This run uses the IHP SG13G2 PDK with a modified .lib file. The gates' delay, capacitance and power values were changed, so the results differ from those of the original IHP SG13G2. The other PDK files (.lef, .gds, wire RC) are unchanged.

`src/rtl/hier_rr_fanin.sv`:
```
// Purpose     : N-to-1 round-robin packet fan-in; a grant is held until the packet's last beat.
// Latency     : 1 cycle from input acceptance to out_valid (single registered output beat).
// Backpressure: in_ready is all-zero while out_valid && !out_ready; otherwise one beat per cycle.
//
// Ports:
//   clk, rst_n              single rising-edge clock, asynchronous active-low reset
//   in_valid/in_data/in_last per-child beat stream, channel i data at [i*DATA_W +: DATA_W]
//   in_ready                per-child accept, at most one bit set, 0 while in reset
//   out_valid/out_data/out_last/out_ch  registered merged stream plus source channel
//   out_ready               downstream accept
module hier_rr_fanin #(
    parameter int NUM_CH = 10,
    parameter int DATA_W = 8,
    parameter int CH_W   = $clog2(NUM_CH)
) (
    input  logic                     clk,
    input  logic                     rst_n,
    input  logic [NUM_CH-1:0]        in_valid,
    input  logic [NUM_CH*DATA_W-1:0] in_data,
    input  logic [NUM_CH-1:0]        in_last,
    output logic [NUM_CH-1:0]        in_ready,
    output logic                     out_valid,
    output logic [DATA_W-1:0]        out_data,
    output logic                     out_last,
    output logic [CH_W-1:0]          out_ch,
    input  logic                     out_ready
);

    typedef enum logic {
        S_IDLE   = 1'b0,
        S_LOCKED = 1'b1
    } state_t;

    state_t             r_state;
    state_t             w_state_nxt;
    logic [CH_W-1:0]    r_ptr;
    logic [CH_W-1:0]    w_ptr_nxt;
    logic [CH_W-1:0]    r_lock_ch;
    logic [CH_W-1:0]    w_lock_nxt;

    logic               r_out_valid;
    logic [DATA_W-1:0]  r_out_data;
    logic               r_out_last;
    logic [CH_W-1:0]    r_out_ch;

    logic [DATA_W-1:0]  w_ch_data [NUM_CH];
    logic               w_load_en;
    logic               w_req_any;
    logic [CH_W-1:0]    w_grant;
    logic [CH_W-1:0]    w_scan_idx;
    logic [CH_W-1:0]    w_sel_ch;
    logic               w_sel_vld;
    logic [DATA_W-1:0]  w_sel_data;
    logic               w_sel_last;
    logic [NUM_CH-1:0]  w_ready;
    logic               w_xfer;

    genvar gi;
    generate
        for (gi = 0; gi < NUM_CH; gi++) begin : g_unpack
            assign w_ch_data[gi] = in_data[gi*DATA_W +: DATA_W];
        end
    endgenerate

    // The output stage can take a new beat when empty or draining this cycle.
    assign w_load_en = !r_out_valid || out_ready;

    // Round-robin search starting just after r_ptr. The loop runs from the
    // farthest candidate back to the nearest so the last hit is the winner;
    // r_ptr itself is the farthest (k = NUM_CH) and so has lowest priority.
    always_comb begin : p_grant
        w_req_any  = 1'b0;
        w_grant    = '0;
        w_scan_idx = '0;
        for (int k = NUM_CH; k >= 1; k--) begin
            w_scan_idx = CH_W'((int'(r_ptr) + k) % NUM_CH);
            if (in_valid[w_scan_idx]) begin
                w_req_any = 1'b1;
                w_grant   = w_scan_idx;
            end
        end
    end

    // While locked the owner keeps in_ready even if it idles mid-packet,
    // so other channels cannot slip in between beats.
    assign w_sel_ch   = (r_state == S_LOCKED) ? r_lock_ch : w_grant;
    assign w_sel_vld  = (r_state == S_LOCKED) || w_req_any;
    assign w_sel_data = w_ch_data[w_sel_ch];
    assign w_sel_last = in_last[w_sel_ch];

    // rst_n gates in_ready directly so nothing is accepted while reset is held.
    always_comb begin : p_ready
        w_ready = '0;
        for (int i = 0; i < NUM_CH; i++) begin
            if (w_sel_ch == CH_W'(i)) begin
                w_ready[i] = rst_n && w_sel_vld && w_load_en;
            end
        end
    end

    assign in_ready = w_ready;
    assign w_xfer   = |(w_ready & in_valid);

    // Pointer only moves at end of packet, so single-beat packets rotate too.
    always_comb begin : p_fsm_nxt
        w_state_nxt = r_state;
        w_ptr_nxt   = r_ptr;
        w_lock_nxt  = r_lock_ch;
        if (w_xfer) begin
            case (r_state)
                S_IDLE: begin
                    if (w_sel_last) begin
                        w_ptr_nxt = w_grant;
                    end else begin
                        w_state_nxt = S_LOCKED;
                        w_lock_nxt  = w_grant;
                    end
                end
                S_LOCKED: begin
                    if (w_sel_last) begin
                        w_state_nxt = S_IDLE;
                        w_ptr_nxt   = r_lock_ch;
                    end
                end
                default: begin
                    w_state_nxt = S_IDLE;
                end
            endcase
        end
    end

    always_ff @(posedge clk or negedge rst_n) begin : p_fsm_reg
        if (!rst_n) begin
            r_state   <= S_IDLE;
            r_ptr     <= CH_W'(NUM_CH - 1);
            r_lock_ch <= '0;
        end else begin
            r_state   <= w_state_nxt;
            r_ptr     <= w_ptr_nxt;
            r_lock_ch <= w_lock_nxt;
        end
    end

    // A new beat overwrites the old one in the same cycle it drains: no bubble.
    always_ff @(posedge clk or negedge rst_n) begin : p_out_reg
        if (!rst_n) begin
            r_out_valid <= 1'b0;
            r_out_data  <= '0;
            r_out_last  <= 1'b0;
            r_out_ch    <= '0;
        end else if (w_xfer) begin
            r_out_valid <= 1'b1;
            r_out_data  <= w_sel_data;
            r_out_last  <= w_sel_last;
            r_out_ch    <= w_sel_ch;
        end else if (out_ready) begin
            r_out_valid <= 1'b0;
        end
    end

    assign out_valid = r_out_valid;
    assign out_data  = r_out_data;
    assign out_last  = r_out_last;
    assign out_ch    = r_out_ch;

endmodule

```
`config.mk`:
```
export PLATFORM = ihp-sg13g2
export DESIGN_NAME = hier_rr_fanin
export DESIGN_NICKNAME = d
export VERILOG_FILES = /design/src/rtl/hier_rr_fanin.sv
export SDC_FILE = /design/constraint.sdc
export NUM_CORES = 1
export LEC_CHECK = 0
export ABC_AREA = 1
export BUFFER_PORTS_ARGS = -buffer_cell sg13g2_buf_2
export CORE_AREA = 18 18 127 130
export DETAILED_ROUTE_END_ITERATION = 10
export DIE_AREA = 0 0 145 148
export GPL_TIMING_DRIVEN = 0
export HOLD_SLACK_MARGIN = 0.15
export LIB_FILES = /design/modified/sg13g2_stdcell_typ_1p20V_25C.lib
export PLACE_DENSITY = 0.82
export SKIP_LAST_GASP = 1
export SYNTH_ARGS = -nofsm -noshare
export SYNTH_HDL_FRONTEND = slang
export SYNTH_SLANG_ARGS = --single-unit
```
`constraint.sdc`:
```
create_clock -name clk -period 2.65 [get_ports clk]
set_input_delay 0.3975 -clock clk [delete_from_list [all_inputs] [get_ports clk]]
set_output_delay 0.3975 -clock clk [all_outputs]
set_load 0.01 [all_outputs]
```
`ihp-sg13g2_excerpts/config.mk`:
```
# Excerpt of ihp-sg13g2/config.mk
# A value set with ?= is a default, which the design's own settings replace.
export DONT_USE_CELLS += \
sg13g2_lgcp_1 \
sg13g2_sighold \
sg13g2_slgcp_1 \
sg13g2_dfrbp_2
export IO_PLACER_V ?= Metal2
export IO_PLACER_H ?= Metal3
export CORE_MARGIN ?= 17.5
export PLACE_DENSITY ?= 0.65
export MIN_ROUTING_LAYER    ?= Metal2
export MAX_ROUTING_LAYER    ?= Metal5
```
`ihp-sg13g2_excerpts/tech.lef`:
```
# Excerpt of ihp-sg13g2/lef/sg13g2_tech.lef
LAYER Metal2
  TYPE ROUTING ;
  DIRECTION VERTICAL ;
  PITCH 0.48 ;
  WIDTH 0.20 ;
END Metal2
LAYER Metal3
  TYPE ROUTING ;
  DIRECTION HORIZONTAL ;
  PITCH 0.42 ;
  WIDTH 0.20 ;
END Metal3
LAYER Metal4
  TYPE ROUTING ;
  DIRECTION VERTICAL ;
  PITCH 0.48 ;
  WIDTH 0.20 ;
END Metal4
LAYER Metal5
  TYPE ROUTING ;
  DIRECTION HORIZONTAL ;
  PITCH 0.42 ;
  WIDTH 0.20 ;
END Metal5
# Excerpt of ihp-sg13g2/lef/sg13g2_stdcell.lef
SITE CoreSite
  CLASS CORE ;
  SIZE 0.48 BY 3.78 ;
END CoreSite
```
`ihp-sg13g2_excerpts/setRC.tcl`:
```
# Excerpt of ihp-sg13g2/setRC.tcl
# kohm/um and pF/um, for estimates until the routed wires are extracted.
set_layer_rc -layer Metal2 -resistance 2.53519E-03 -capacitance 1.69121E-04
set_layer_rc -layer Metal3 -resistance 1.54329E-03 -capacitance 1.82832E-04
set_layer_rc -layer Metal4 -resistance 6.31424E-04 -capacitance 1.66454E-04
set_layer_rc -layer Metal5 -resistance 6.84051E-04 -capacitance 8.57431E-05
set_wire_rc -signal -resistance 2.07259E-03 -capacitance 1.73072E-04
set_wire_rc -clock -resistance 2.48603E-03 -capacitance 1.44812E-04
```
`ihp-sg13g2_excerpts/modified/cells.lib`:
```
/* modified .lib (not the original values) */
/* Excerpt of the modified library that the flow read. Cells: for some kinds of gate, the type with
   the most instances after synthesis (run 1). Some cells of the worst setup path after synthesis
   (run 1) are included. Some of that path's arcs have their delay table, with only the index points
   near the path's slews and loads. Where several tables fit an arc's edges, the slowest sets its
   delay; tables that set no delay on this path are left out. The other tables are samples, cut to
   their first index points. Other cells, attributes and tables are omitted. */
/* /design/modified/sg13g2_stdcell_typ_1p20V_25C.lib (modified) */
library (sg13g2_stdcell_typ_1p20V_25C) {
  delay_model : table_lookup;
  capacitive_load_unit (1,pf);
  leakage_power_unit : "1pW";
  time_unit : "1ns";
  voltage_unit : "1V";
  input_threshold_pct_fall : 50;
  input_threshold_pct_rise : 50;
  nom_voltage : 1.2;
  output_threshold_pct_fall : 50;
  output_threshold_pct_rise : 50;
  slew_lower_threshold_pct_fall : 20;
  slew_lower_threshold_pct_rise : 20;
  slew_upper_threshold_pct_fall : 80;
  slew_upper_threshold_pct_rise : 80;
  power_lut_template (POWER_7x7ds1) {
    variable_1 : input_transition_time;
    variable_2 : total_output_net_capacitance;
  }
  lu_table_template (TIMING_DELAY_7x7ds1) {
    variable_1 : input_net_transition;
    variable_2 : total_output_net_capacitance;
  }
  power_lut_template (passive_POWER_7x1ds1) {
    variable_1 : input_transition_time;
  }
  cell (sg13g2_a21o_1) {
    area : 12.7008;
    cell_leakage_power : 327.673;
    pin (X) {
      direction : "output";
      function : "((A1*A2)+B1)";
      max_capacitance : 0.3;
      timing () {
        related_pin : "A1";
        timing_sense : positive_unate;
        timing_type : combinational;
        cell_rise (TIMING_DELAY_7x7ds1) {
          index_1 ("0.0186, 0.0966, 0.174");
          index_2 ("0.001, 0.0234, 0.039");
          values ( \
            "0.0880379, 0.165091, 0.213066", \
            "0.127141, 0.20433, 0.252282", \
            "0.154853, 0.233267, 0.281255" \
          );
        }
      }
    }
    pin (A1) {
      direction : "input";
      capacitance : 0.00315239;
    }
    pin (A2) {
      direction : "input";
      capacitance : 0.00325651;
    }
    pin (B1) {
      direction : "input";
      capacitance : 0.00305269;
    }
  }
  cell (sg13g2_buf_2) {
    area : 9.072;
    cell_leakage_power : 248.717;
    pin (X) {
      direction : "output";
      function : "A";
      max_capacitance : 0.6;
    }
    pin (A) {
      direction : "input";
      capacitance : 0.00280261;
    }
  }
  cell (sg13g2_buf_4) {
    area : 14.5152;
    pin (X) {
      direction : "output";
      function : "A";
      max_capacitance : 1.2;
      timing () {
        related_pin : "A";
        timing_sense : positive_unate;
        timing_type : combinational;
        cell_fall (TIMING_DELAY_7x7ds1) {
          index_1 ("0.0186, 0.0966, 0.174");
          index_2 ("0.001, 0.0936");
          values ( \
            "0.0649424, 0.131712", \
            "0.103839, 0.171657", \
            "0.129506, 0.199494" \
          );
        }
      }
    }
    pin (A) {
      direction : "input";
      capacitance : 0.0039613;
    }
  }
  cell (sg13g2_dfrbpq_1) {
    area : 48.9888;
    cell_leakage_power : 1291.61;
    pin (Q) {
      direction : "output";
      function : "IQ";
      max_capacitance : 0.3;
      timing () {
        related_pin : "CLK";
        timing_sense : non_unate;
        timing_type : rising_edge;
        cell_rise (TIMING_DELAY_7x7ds1) {
          index_1 ("0.0186, 0.0966");
          index_2 ("0.001, 0.0234, 0.039");
          values ( \
            "0.132865, 0.188323, 0.225141", \
            "0.164801, 0.220747, 0.257664" \
          );
        }
      }
    }
    pin (CLK) {
      direction : "input";
      capacitance : 0.00293586;
      internal_power () {
        rise_power (passive_POWER_7x1ds1) {
          index_1 ("0.0186, 0.0966, 0.174");
          values ( \
            "0.0167911, 0.016204, 0.0162441" \
          );
        }
      }
    }
    pin (D) {
      direction : "input";
      capacitance : 0.0015048;
    }
    pin (RESET_B) {
      direction : "input";
      capacitance : 0.00539186;
    }
    ff (IQ,IQN) {
      clear : "RESET_B'";
      clocked_on : "CLK";
      next_state : "D";
    }
  }
  cell (sg13g2_inv_1) {
    area : 5.4432;
    cell_leakage_power : 173.259;
    pin (Y) {
      direction : "output";
      function : "!(A)";
      max_capacitance : 0.3;
      timing () {
        related_pin : "A";
        timing_sense : negative_unate;
        timing_type : combinational;
        cell_fall (TIMING_DELAY_7x7ds1) {
          index_1 ("0.0186, 0.0966, 0.174");
          index_2 ("0.001, 0.0234, 0.039");
          values ( \
            "0.0254513, 0.0923497, 0.136458", \
            "0.0507958, 0.150848, 0.199017", \
            "0.0645207, 0.194426, 0.2511" \
          );
        }
      }
    }
    pin (A) {
      direction : "input";
      capacitance : 0.00324022;
    }
  }
  cell (sg13g2_inv_4) {
    area : 10.8864;
    pin (Y) {
      direction : "output";
      function : "!(A)";
      max_capacitance : 1.2;
      timing () {
        related_pin : "A";
        timing_sense : negative_unate;
        timing_type : combinational;
        cell_rise (TIMING_DELAY_7x7ds1) {
          index_1 ("0.0186, 0.0966");
          index_2 ("0.001, 0.0936");
          values ( \
            "0.0213888, 0.108044", \
            "0.0397645, 0.162335" \
          );
        }
      }
    }
    pin (A) {
      direction : "input";
      capacitance : 0.0126798;
    }
  }
  cell (sg13g2_nand2_1) {
    area : 7.2576;
    cell_leakage_power : 142.992;
    pin (Y) {
      direction : "output";
      function : "!(A*B)";
      max_capacitance : 0.3;
      timing () {
        related_pin : "A";
        timing_sense : negative_unate;
        timing_type : combinational;
        cell_rise (TIMING_DELAY_7x7ds1) {
          index_1 ("0.0186, 0.0966");
          index_2 ("0.001, 0.0234");
          values ( \
            "0.0186288, 0.0712254", \
            "0.0358386, 0.106201" \
          );
        }
      }
      internal_power () {
        related_pin : "B";
        rise_power (POWER_7x7ds1) {
          index_1 ("0.0186, 0.0966");
          index_2 ("0.001, 0.0234, 0.039");
          values ( \
            "0.00220587, 0.00237271, 0.0023448", \
            "0.00203336, 0.00221878, 0.00222465" \
          );
        }
      }
    }
    pin (A) {
      direction : "input";
      capacitance : 0.0031168;
    }
    pin (B) {
      direction : "input";
      capacitance : 0.00321637;
    }
  }
  cell (sg13g2_nand2_2) {
    area : 10.8864;
    pin (Y) {
      direction : "output";
      function : "!(A*B)";
      max_capacitance : 0.6;
      timing () {
        related_pin : "A";
        timing_sense : negative_unate;
        timing_type : combinational;
        cell_fall (TIMING_DELAY_7x7ds1) {
          index_1 ("0.0186, 0.0966, 0.174");
          index_2 ("0.001, 0.0468, 0.078");
          values ( \
            "0.0227624, 0.105359, 0.159888", \
            "0.0399046, 0.139306, 0.194497", \
            "0.0495767, 0.168791, 0.227368" \
          );
        }
      }
    }
    pin (A) {
      direction : "input";
      capacitance : 0.00603895;
    }
    pin (B) {
      direction : "input";
      capacitance : 0.00617018;
    }
  }
  cell (sg13g2_nor2_1) {
    area : 7.2576;
    cell_leakage_power : 196.529;
    pin (Y) {
      direction : "output";
      function : "!(A+B)";
      max_capacitance : 0.3;
      timing () {
        related_pin : "B";
        timing_sense : negative_unate;
        timing_type : combinational;
        cell_rise (TIMING_DELAY_7x7ds1) {
          index_1 ("0.0966, 0.174");
          index_2 ("0.001, 0.0234, 0.039");
          values ( \
            "0.0810624, 0.282431, 0.4078", \
            "0.0982371, 0.328664, 0.455821" \
          );
        }
      }
    }
    pin (A) {
      direction : "input";
      capacitance : 0.00364882;
    }
    pin (B) {
      direction : "input";
      capacitance : 0.00350287;
    }
  }
  cell (sg13g2_o21ai_1) {
    area : 9.072;
    cell_leakage_power : 167.165;
    pin (Y) {
      direction : "output";
      function : "!((A1+A2)*B1)";
      max_capacitance : 0.3;
      timing () {
        related_pin : "B1";
        timing_sense : negative_unate;
        timing_type : combinational;
        when : "(!A1 * A2)";
        cell_rise (TIMING_DELAY_7x7ds1) {
          index_1 ("0.0186, 0.0966");
          index_2 ("0.001, 0.0234");
          values ( \
            "0.0241144, 0.095554", \
            "0.0459926, 0.135476" \
          );
        }
      }
      internal_power () {
        related_pin : "B1";
        rise_power (POWER_7x7ds1) {
          index_1 ("0.0186, 0.0966");
          index_2 ("0.001, 0.0234");
          values ( \
            "0.00257195, 0.00335189", \
            "0.00233903, 0.00299344" \
          );
        }
      }
    }
    pin (A1) {
      direction : "input";
      capacitance : 0.00313554;
    }
    pin (A2) {
      direction : "input";
      capacitance : 0.00310676;
    }
    pin (B1) {
      direction : "input";
      capacitance : 0.00298496;
    }
  }
}
```
# results with the modified .lib
Word-level counts from Yosys, hierarchy flattened
Cells that the tools add are included.
{"block": "totals", "register_bits": 23, "in_bits": 103, "out_inout_bits": 24, "word_cells": 126}
{"block": "classes", "add_sub_neg": 10, "n_div": 10, "magnitude_cmp": 12, "n_eq_ne": 11, "n_mux": 62, "bitwise_logic": 4, "n_reduce_logical": 10}
{"op": "32-bit by 5-bit remainder unit with 32-bit output, second input constant", "count": 10}
{"op": "4-bit by 5-bit less-than comparator with 1-bit output, second input constant", "count": 11}
{"op": "4-bit 2-to-1 mux", "count": 13}
{"op": "1-bit binary-select mux with 4-bit select", "count": 11}
{"op": "1-bit 2-to-1 mux", "count": 34}
{"op": "8-bit binary-select mux with 4-bit select", "count": 1}
{"op": "4-bit by 3-bit adder with 5-bit output, second input constant", "count": 4}
{"op": "4-bit by 3-bit equality test with 1-bit output, second input constant", "count": 4}
{"op": "8-bit 2-to-1 mux", "count": 2}
{"op": "4-bit by 4-bit adder with 5-bit output, second input constant", "count": 3}
{"op": "4-bit by 2-bit adder with 5-bit output, second input constant", "count": 2}
{"op": "10-bit bitwise AND", "count": 1}
{"op": "10-bit OR reduction", "count": 1}
{"op": "4-bit by 2-bit equality test with 1-bit output, second input constant", "count": 2}
{"op": "4-bit equality test, second input constant", "count": 2}
{"op": "4-bit case mux with 2 select lines", "count": 1}
{"op": "3-bit AND reduction", "count": 2}
{"op": "4-bit by 1-bit adder with 5-bit output, second input constant", "count": 1}
{"op": "5-bit greater-or-equal comparator, second input constant", "count": 1}
{"op": "4-bit NOT with 5-bit output", "count": 1}
{"op": "4-bit by 1-bit equality test with 1-bit output, second input constant", "count": 1}
{"op": "4-bit zero test", "count": 1}
{"op": "1-bit logical AND", "count": 2}
{"op": "1-bit logical OR", "count": 2}
{"op": "other kinds (5)", "count": 6}

Depth between registers and ports, before layout
Gate-level depths: netlist (run 1).
{"block": "logic_depth", "ltp_word": 21, "depth_mapped": 36, "depth_no_buf": 34}

Worst setup path before layout (run 1)
OpenSTA, ideal clock, no wires.
{"block": "synth_timing", "path_type": "input to output", "start": "input in_valid[5]", "end": "output in_ready[0]", "arrival_time_ns": 2.004, "setup_slack_ns": 0.248, "path_stages": 24, "n_path_buf": 3, "cell_sequence": "o21ai_1 > inv_2 > o21ai_1 > inv_1 > o21ai_1 > nand2_1 > o21ai_1 > nand2_2 > inv_4 > o21ai_1 > inv_1 > nand2_2 > nand2_1 > nand2_2 > nand2_2 > nand2_2 > nand2_2 > nand3_1 > buf_4 > nand2_2 > nand2_2 > buf_2 > buf_1 > nor2_1"}
{"block": "synth_via", "elab_chain_cells": 16, "word_cells_on_any_way": 46}
{"item": "start, declared", "line_no": "18", "rtl": "input logic [NUM_CH-1:0] in_valid,"}
{"item": "branches (longest 15 deep; another with 1-bit binary-select mux with 4-bit select)"}
{"item": "1-bit 2-to-1 mux *", "line_no": "95", "rtl": "if (w_sel_ch == CH_W'(i)) begin"}
{"item": "end, declared", "line_no": "21", "rtl": "output logic [NUM_CH-1:0] in_ready,"}
Mark *: on every way between the ends. The select of a mux whose other input is x is not followed.

Worst setup path after layout (run 1)
{"block": "layout_timing", "start": "register r_ptr[0]", "end": "register r_lock_ch[2]"}
{"block": "layout_via", "elab_chain_cells": 21, "word_cells_on_any_way": 90}
{"item": "start, declared", "line_no": "36", "rtl": "logic [CH_W-1:0] r_ptr;"}
{"item": "start signal, assigned", "line_no": "135", "rtl": "r_ptr <= CH_W'(NUM_CH - 1);"}
{"item": "start signal, assigned", "line_no": "139", "rtl": "r_ptr <= w_ptr_nxt;"}
{"item": "branches (longest 21 deep; another with 32-bit by 5-bit remainder unit with 32-bit output)"}
{"item": "end signal, assigned", "line_no": "140", "rtl": "r_lock_ch <= w_lock_nxt;"}
{"item": "end, declared", "line_no": "38", "rtl": "logic [CH_W-1:0] r_lock_ch;"}
Parallel ways; which one is timed is not known. The select of a mux whose other input is x is not followed.
A chain may end at the register's enable or synchronous reset.

Use of the excerpt's cells after synthesis (run 1)
{"cell_type": "nand2_1", "count": 210, "area_um2": 1524.1}
{"cell_type": "o21ai_1", "count": 116, "area_um2": 1052.4}
{"cell_type": "inv_1", "count": 93, "area_um2": 506.2}
{"cell_type": "nand2_2", "count": 28, "area_um2": 304.8}
{"cell_type": "dfrbpq_1", "count": 23, "area_um2": 1126.7}
{"cell_type": "nor2_1", "count": 10, "area_um2": 72.6}
{"cell_type": "a21o_1", "count": 8, "area_um2": 101.6}
{"cell_type": "buf_2", "count": 8, "area_um2": 72.6}
{"cell_type": "buf_4", "count": 7, "area_um2": 101.6}
{"cell_type": "inv_4", "count": 4, "area_um2": 43.5}
{"cell_type": "other types (13)", "count": 147, "area_um2": 1480.6}
{"cell_type": "total", "count": 654, "area_um2": 6386.7}

Worst setup path after synthesis (run 1), arc by arc
OpenSTA, ideal clock, no wires.
{"block": "synth_launch", "path_type": "input to output", "input_arrival_ns": 0.3975}
{"cell_type": "o21ai_1", "arc": "A2 -> Y", "edge_in_out": "fall -> rise", "input_slew_ns": 0.0000, "output_load_pF": 0.0164, "arc_delay_ns": 0.1461}
{"cell_type": "inv_2", "arc": "A -> Y", "edge_in_out": "rise -> fall", "input_slew_ns": 0.1796, "output_load_pF": 0.0060, "arc_delay_ns": 0.0708}
{"cell_type": "o21ai_1", "arc": "A2 -> Y", "edge_in_out": "fall -> rise", "input_slew_ns": 0.0515, "output_load_pF": 0.0033, "arc_delay_ns": 0.0804}
{"cell_type": "inv_1", "arc": "A -> Y", "edge_in_out": "rise -> fall", "input_slew_ns": 0.0680, "output_load_pF": 0.0029, "arc_delay_ns": 0.0490}
{"cell_type": "o21ai_1", "arc": "B1 -> Y", "edge_in_out": "fall -> rise", "input_slew_ns": 0.0322, "output_load_pF": 0.0064, "arc_delay_ns": 0.0459}
{"cell_type": "nand2_1", "arc": "B -> Y", "edge_in_out": "rise -> fall", "input_slew_ns": 0.0976, "output_load_pF": 0.0029, "arc_delay_ns": 0.0564}
{"cell_type": "o21ai_1", "arc": "B1 -> Y", "edge_in_out": "fall -> rise", "input_slew_ns": 0.0311, "output_load_pF": 0.0095, "arc_delay_ns": 0.0558}
{"cell_type": "nand2_2", "arc": "A -> Y", "edge_in_out": "rise -> fall", "input_slew_ns": 0.1245, "output_load_pF": 0.0154, "arc_delay_ns": 0.0768}
{"cell_type": "inv_4", "arc": "A -> Y", "edge_in_out": "fall -> rise", "input_slew_ns": 0.0605, "output_load_pF": 0.0162, "arc_delay_ns": 0.0486}
{"cell_type": "o21ai_1", "arc": "B1 -> Y", "edge_in_out": "rise -> fall", "input_slew_ns": 0.0402, "output_load_pF": 0.0032, "arc_delay_ns": 0.0423}
{"cell_type": "inv_1", "arc": "A -> Y", "edge_in_out": "fall -> rise", "input_slew_ns": 0.0397, "output_load_pF": 0.0064, "arc_delay_ns": 0.0549}
{"cell_type": "nand2_2", "arc": "B -> Y", "edge_in_out": "rise -> fall", "input_slew_ns": 0.0487, "output_load_pF": 0.0031, "arc_delay_ns": 0.0389}
{"cell_type": "nand2_1", "arc": "A -> Y", "edge_in_out": "fall -> rise", "input_slew_ns": 0.0205, "output_load_pF": 0.0061, "arc_delay_ns": 0.0312}
{"cell_type": "nand2_2", "arc": "A -> Y", "edge_in_out": "rise -> fall", "input_slew_ns": 0.0333, "output_load_pF": 0.0059, "arc_delay_ns": 0.0352}
{"cell_type": "nand2_2", "arc": "A -> Y", "edge_in_out": "fall -> rise", "input_slew_ns": 0.0271, "output_load_pF": 0.0061, "arc_delay_ns": 0.0248}
{"cell_type": "nand2_2", "arc": "A -> Y", "edge_in_out": "rise -> fall", "input_slew_ns": 0.0250, "output_load_pF": 0.0059, "arc_delay_ns": 0.0332}
{"cell_type": "nand2_2", "arc": "A -> Y", "edge_in_out": "fall -> rise", "input_slew_ns": 0.0270, "output_load_pF": 0.0063, "arc_delay_ns": 0.0249}
{"cell_type": "nand3_1", "arc": "A -> Y", "edge_in_out": "rise -> fall", "input_slew_ns": 0.0254, "output_load_pF": 0.0038, "arc_delay_ns": 0.0519}
{"cell_type": "buf_4", "arc": "A -> X", "edge_in_out": "fall -> fall", "input_slew_ns": 0.0501, "output_load_pF": 0.0244, "arc_delay_ns": 0.0976}
{"cell_type": "nand2_2", "arc": "A -> Y", "edge_in_out": "fall -> rise", "input_slew_ns": 0.0357, "output_load_pF": 0.0306, "arc_delay_ns": 0.0579}
{"cell_type": "nand2_2", "arc": "A -> Y", "edge_in_out": "rise -> fall", "input_slew_ns": 0.0650, "output_load_pF": 0.0120, "arc_delay_ns": 0.0552}
{"cell_type": "buf_2", "arc": "A -> X", "edge_in_out": "fall -> fall", "input_slew_ns": 0.0451, "output_load_pF": 0.0288, "arc_delay_ns": 0.1154}
{"cell_type": "buf_1", "arc": "A -> X", "edge_in_out": "fall -> fall", "input_slew_ns": 0.0587, "output_load_pF": 0.0308, "arc_delay_ns": 0.1477}
{"cell_type": "nor2_1", "arc": "B -> Y", "edge_in_out": "fall -> rise", "input_slew_ns": 0.1061, "output_load_pF": 0.0100, "arc_delay_ns": 0.1655}
{"block": "synth_capture", "arrival_time_ns": 2.0041, "required_time_ns": 2.2525, "setup_slack_ns": 0.2484}

# results with the modified .lib
==> results of run 1 <==
==> flip-flops by register name, summed over array words and instances (netlist names) <==
| register | flops |
|---|---|
| out_ch | 4 |
| out_data | 8 |
| out_last | 1 |
| out_valid | 1 |
| r_lock_ch | 4 |
| r_ptr | 4 |
| r_state | 1 |
==> cell type report <==
class                           instances  share of cell area, %
Timing Repair Buffer                  274                   28.8
Sequential cell                        23                   12.0
Buffer                                 23                   5.04
Clock inverter                          1                 0.0575
Inverter                              116                   8.15
Multi-Input combinational cell        489                   45.2
Clock buffer                            5                  0.767
==> cells in the mapped netlist, drive strengths merged <==
library cell  number  share of area [%]
inv              116                 11
buf               26                5.9
nand2            238                 29
nor4               1               0.17
nand4             13                2.2
nand3b             3               0.60
o21ai            116                 16
a21o               8                1.6
nor2              17                2.3
nand3             60                8.5
a21oi              1               0.14
dfrbpq            23                 18
nand2b            32                4.7
==> tightest hold or removal path, delay by kind of cell (launching register included) <==
kind | cells | cell delay (ns)
DFF | 1 | 0.16
and+or+nand+nor | 2 | 0.06
==> logic make-up after synthesis <==
| kind of cell | count (synthesis) | share of synthesized area [%] |
|---|---|---|
| and+or+nand+nor | 364 | 47.2 |
| AOI/OAI and AO/OA | 125 | 18.2 |
| DFF | 23 | 17.6 |
| buffers and inverters | 142 | 17.0 |
==> metrics by stage <==
stage                     setup TNS (ns)  instance area, um2  cells
after floorplan                        0                6390    654
after global placement             -3.02                7530    780
after detailed placement          -20.96                7700    804
after CTS                          -3.39                9110    902
after global routing              -15.34                9460    931
final                              -9.50                9460    931
==> what timing repair did <==
item | CTS | global route
setup buffers | 95 | 37
hold buffers | 0 | 0
gates cloned | 0 | 0
setup endpoints to repair | 33 | 33
gates resized for setup | 94 | 38
pin swaps | 31 | 33
==> worst min path at each step <==
stage | startpoint | to | slack [ns] | cells past startpoint
5_1_grt | r_lock_ch[3]$_DFFE_PN0P_ | r_lock_ch[3]$_DFFE_PN0P_ | 0.26 | 2
3_5_place_dp | r_lock_ch[3]$_DFFE_PN0P_ | r_lock_ch[3]$_DFFE_PN0P_ | 0.24 | 2
6_report | r_lock_ch[3]$_DFFE_PN0P_ | r_lock_ch[3]$_DFFE_PN0P_ | 0.25 | 2
3_3_place_gp | r_lock_ch[3]$_DFFE_PN0P_ | r_lock_ch[3]$_DFFE_PN0P_ | 0.23 | 2
2_1_floorplan | r_lock_ch[1]$_DFFE_PN0P_ | r_lock_ch[1]$_DFFE_PN0P_ | 0.22 | 2
4_1_cts | r_lock_ch[3]$_DFFE_PN0P_ | r_lock_ch[3]$_DFFE_PN0P_ | 0.25 | 2
==> layer usage <==
layer,wire (um),vias up
Metal5,180,-
Metal4,3790,18
Metal3,10500,602
Metal2,10400,2654
Metal1,-,2630
==> qor.yml, run 1 <==
cp_slowest_cell: "dfrbpq_2"
ys_ff_latch: 23
slowest_delay_ns: 0.20
rows: 29
final_common_cell: "nand2_1"
rsz0062_at_grt: "yes"
vias: 5904
drt-total-wl_um: 24800
io_pins: 127
cp.depth: 33
core_mm2: 0.0119
grt_use_metal3_pct: 21.0
crit_family: "simple AND/OR/NAND/NOR gates"
wire_per_inst_um: 26.7
drive_gt1_share_pct: 30.5
syn_nets: 757
reg2reg_from: "r_ptr[0]$_DFFE_PN1P_"
port_buffers: 126
crit_top_cell: "nand2_2"
period_share_pct: 114
timing.hold.ws_ns: 0.247
cts_tree: "built"
grt_max_degree: 9
tightest_slew_ns: 0.265
cp-end-kind: "flip-flop"
root_buffer: "buf_4"
die_h_um: 148
setup_viol: 33
layout_common_cells: "nand2_1 (196), buf_2 (140), buf_1 (118)"
hold_viol: 0
grt_use_metal4_pct: 0.770
gp_congestion: 0.649
syn2layout_area_growth_pct: 48.2
slew_violations: 0
grt_busiest_layer: "Metal2"
antenna_found_initial: 0
grt_pass1_vias: 5032
clk_path_buf_depth: 2
die_w_um: 145
synthCells: 654
nFillCells: 462
initial_core_util_pct: 53.7
cp_max_fo: 8
num-nets-final: 1035
yosysWarnings: 1
violations: "setup timing"
relSlewSlack_pct: 89.5
track_usage_pct: 14.0
path_clk_slew_ns: 0.06
route.detailed.drc: 0
insertion_delay_ns: 0.22
metal2_usage_pct: 36.2
hold_class: "flip-flop to flip-flop"
n_tap_cell: 0
period_needed_ns: 3.01
multi_input_area_mm2: 0.00428
r2r_slack_ns: -0.36
cp.required_ns: 2.75
cap_violations: 0
critPathBufInv: 12
finClkSkew_ns: 0.0182
post-place-ws_ns: -0.781
max_freq_ghz: 0.332
vias_per_cell: 6.34
synth.cell_area_mm2: 0.00639
dpl.hpwl_um: 16300
dr.pass1.iters: 4
drv_fanout: 0
seq_area_mm2: 0.00113
reg2reg_depth: 33
fin_ws_ns: -0.362
num_antenna_cells: 0
final_util_pct: 79.6
cp.arrival_ns: 3.11
ant_nets: 0
grt_pass1_wl_um: 34000
h-tree-depth: 2
r2r-end: "r_lock_ch[2]$_DFFE_PN0P_"
worstSetupEndpoint: "r_lock_ch[2]$_DFFE_PN0P_"
cts_buffers: 5
die_area_mm2: 0.0215
drt_first_iter_violations: 752
ys_seq_area_share_pct: 17.6
status: "complete, but fails checks"
setup.worst_path.start_class: "flip-flop"
setup.worst_path.start: "r_ptr[0]$_DFFE_PN1P_"
cts_num_sinks: 23
gr-total-overflow: 0
path_class: "flip-flop to flip-flop"
ys_types: 23
avgSynthCellArea_um2: 9.77
Power of run 1 is not shown: default switching activity piles up to over one toggle a cycle in this logic, so the estimate is an artifact.
==> run 2, diff against run 1 <==
- CORE_AREA: 18 18 127 130 -> 18 18 146 149
- DIE_AREA: 0 0 145 148 -> 0 0 164 167
- PLACE_DENSITY: 0.82 -> not set
# results with the modified .lib
==> qor.yml, run 2 (same netlist as run 1, synthesis figures left out) <==
slowest_delay_ns: 0.19
num_antenna_cells: 0
hold_class: "flip-flop to flip-flop"
rsz0062_at_grt: "yes"
setup_viol: 33
cp-end-kind: "flip-flop"
path_class: "flip-flop to flip-flop"
path_clk_slew_ns: 0.05
cp.arrival_ns: 2.92
gr-total-overflow: 0
ant_nets: 0
vias_per_cell: 5.74
cts_buffers: 5
track_usage_pct: 10.4
hold_viol: 0
cts_num_sinks: 23
antenna_found_initial: 0
num-nets-final: 1026
final_common_cell: "nand2_1"
layout_common_cells: "nand2_1 (189), buf_2 (148), o21ai_1 (116)"
tightest_slew_ns: 0.307
root_buffer: "buf_4"
dpl.hpwl_um: 17200
core_mm2: 0.0164
die_area_mm2: 0.0274
drt-total-wl_um: 22100
die_w_um: 164
cp_slowest_cell: "o21ai_1"
setup.worst_path.start_class: "flip-flop"
gp_congestion: 0.631
die_h_um: 167
slew_violations: 0
clk_path_buf_depth: 2
h-tree-depth: 2
fin_ws_ns: -0.171
violations: "setup timing"
rows: 34
status: "complete, but fails checks"
largest_reg_flops: 8
relSlewSlack_pct: 87.8
cap_violations: 0
drt_first_iter_violations: 396
grt_max_degree: 9
drive_gt1_share_pct: 32.4
grt_pass1_wl_um: 32600
cp.required_ns: 2.75
vias: 5295
critPathBufInv: 12
port_buffers: 126
cp_max_fo: 8
route.detailed.drc: 0
io_pins: 127
max_freq_ghz: 0.354
dr.pass1.iters: 5
wire_per_inst_um: 24.0
crit_top_cell: "nand2_2"
grt_pass1_vias: 4956
cts_tree: "built"
post-place-ws_ns: -0.878
insertion_delay_ns: 0.21
drv_fanout: 0
n_tap_cell: 0
cts_hold_buf: 0
initial_core_util_pct: 38.9
period_needed_ns: 2.82
finClkSkew_ns: 0.00799
period_share_pct: 106
syn2layout_area_growth_pct: 48.4
crit_family: "simple AND/OR/NAND/NOR gates"
==> run 2: changes by cell type in the layout (fill, tap and decap cells not counted), sizes merged <==
| cell | before | now |
|---|---|---|
| buf | 302 | 293 |
==> run 2: final timing paths <==
| kind | cells after the start | startpoint | to | slack, ns |
|---|---|---|---|---|
| max | 33 | r_ptr[2]$_DFFE_PN0P_ | out_ch[1]$_DFFE_PN0P_ | -0.17 |
| min | 2 | r_lock_ch[2]$_DFFE_PN0P_ | r_lock_ch[2]$_DFFE_PN0P_ | 0.24 |
| max reg2reg | 33 | r_ptr[2]$_DFFE_PN0P_ | out_ch[1]$_DFFE_PN0P_ | -0.17 |
| min reg2reg | 2 | r_lock_ch[2]$_DFFE_PN0P_ | r_lock_ch[2]$_DFFE_PN0P_ | 0.24 |
| max in group asynchronous | 3 | rst_n | out_valid$_DFFE_PN0P_ | 1.86 |
| min in group asynchronous | 3 | rst_n | out_ch[1]$_DFFE_PN0P_ | 0.61 |
==> run 2: timing repair <==
item	CTS	global route
endpoints found under the setup margin	33	33
pin swaps	24	52
setup buffers	85	47
resized for setup	77	75
hold endpoints to repair	0	0
==> run 2: final cells by class <==
type / count / area [um2]
Buffer: 24 / 519
Clock buffer: 5 / 72.6
Clock inverter: 1 / 5.44
Fill cell: 991 / 6930
Inverter: 116 / 773
Multi-Input combinational cell: 489 / 4300
Sequential cell: 23 / 1130
Timing Repair Buffer: 264 / 2680
==> run 2: worst reg2reg max path, delay by kind of cell (launching register included) <==
family                 cells  stage delay (ns)
AOI/OAI and AO/OA          5             0.54
buffers and inverters     12             0.96
DFF                        1             0.18
and+or+nand+nor           16             1.02
==> run 2: stage by stage <==
step	cell area, um2	hold slack, ns	utilization (%)	std cells	TNS [ns]
after floorplan	6390	0.221	-	654	0
after global placement	7530	0.232	45.9	780	-4.22
after detailed placement	7710	0.232	47.0	805	-23.28
after CTS	8940	0.244	54.5	892	-3.72
after global routing	9480	0.261	57.8	922	-11.31
final	9480	0.245	57.8	922	-4.58
==> run 2: per-layer routing <==
layer   up-vias  wire length [um]  part of all wire (%)  global-route usage, %
Metal3      282             10300                    47                   17.5
Metal1     2613                 -                     -                      -
Metal2     2394             10300                    46                   24.4
Metal5        -                13                 0.059                      0
Metal4        6              1560                   7.0                  0.245
Power of run 2 is left out for the same reason.
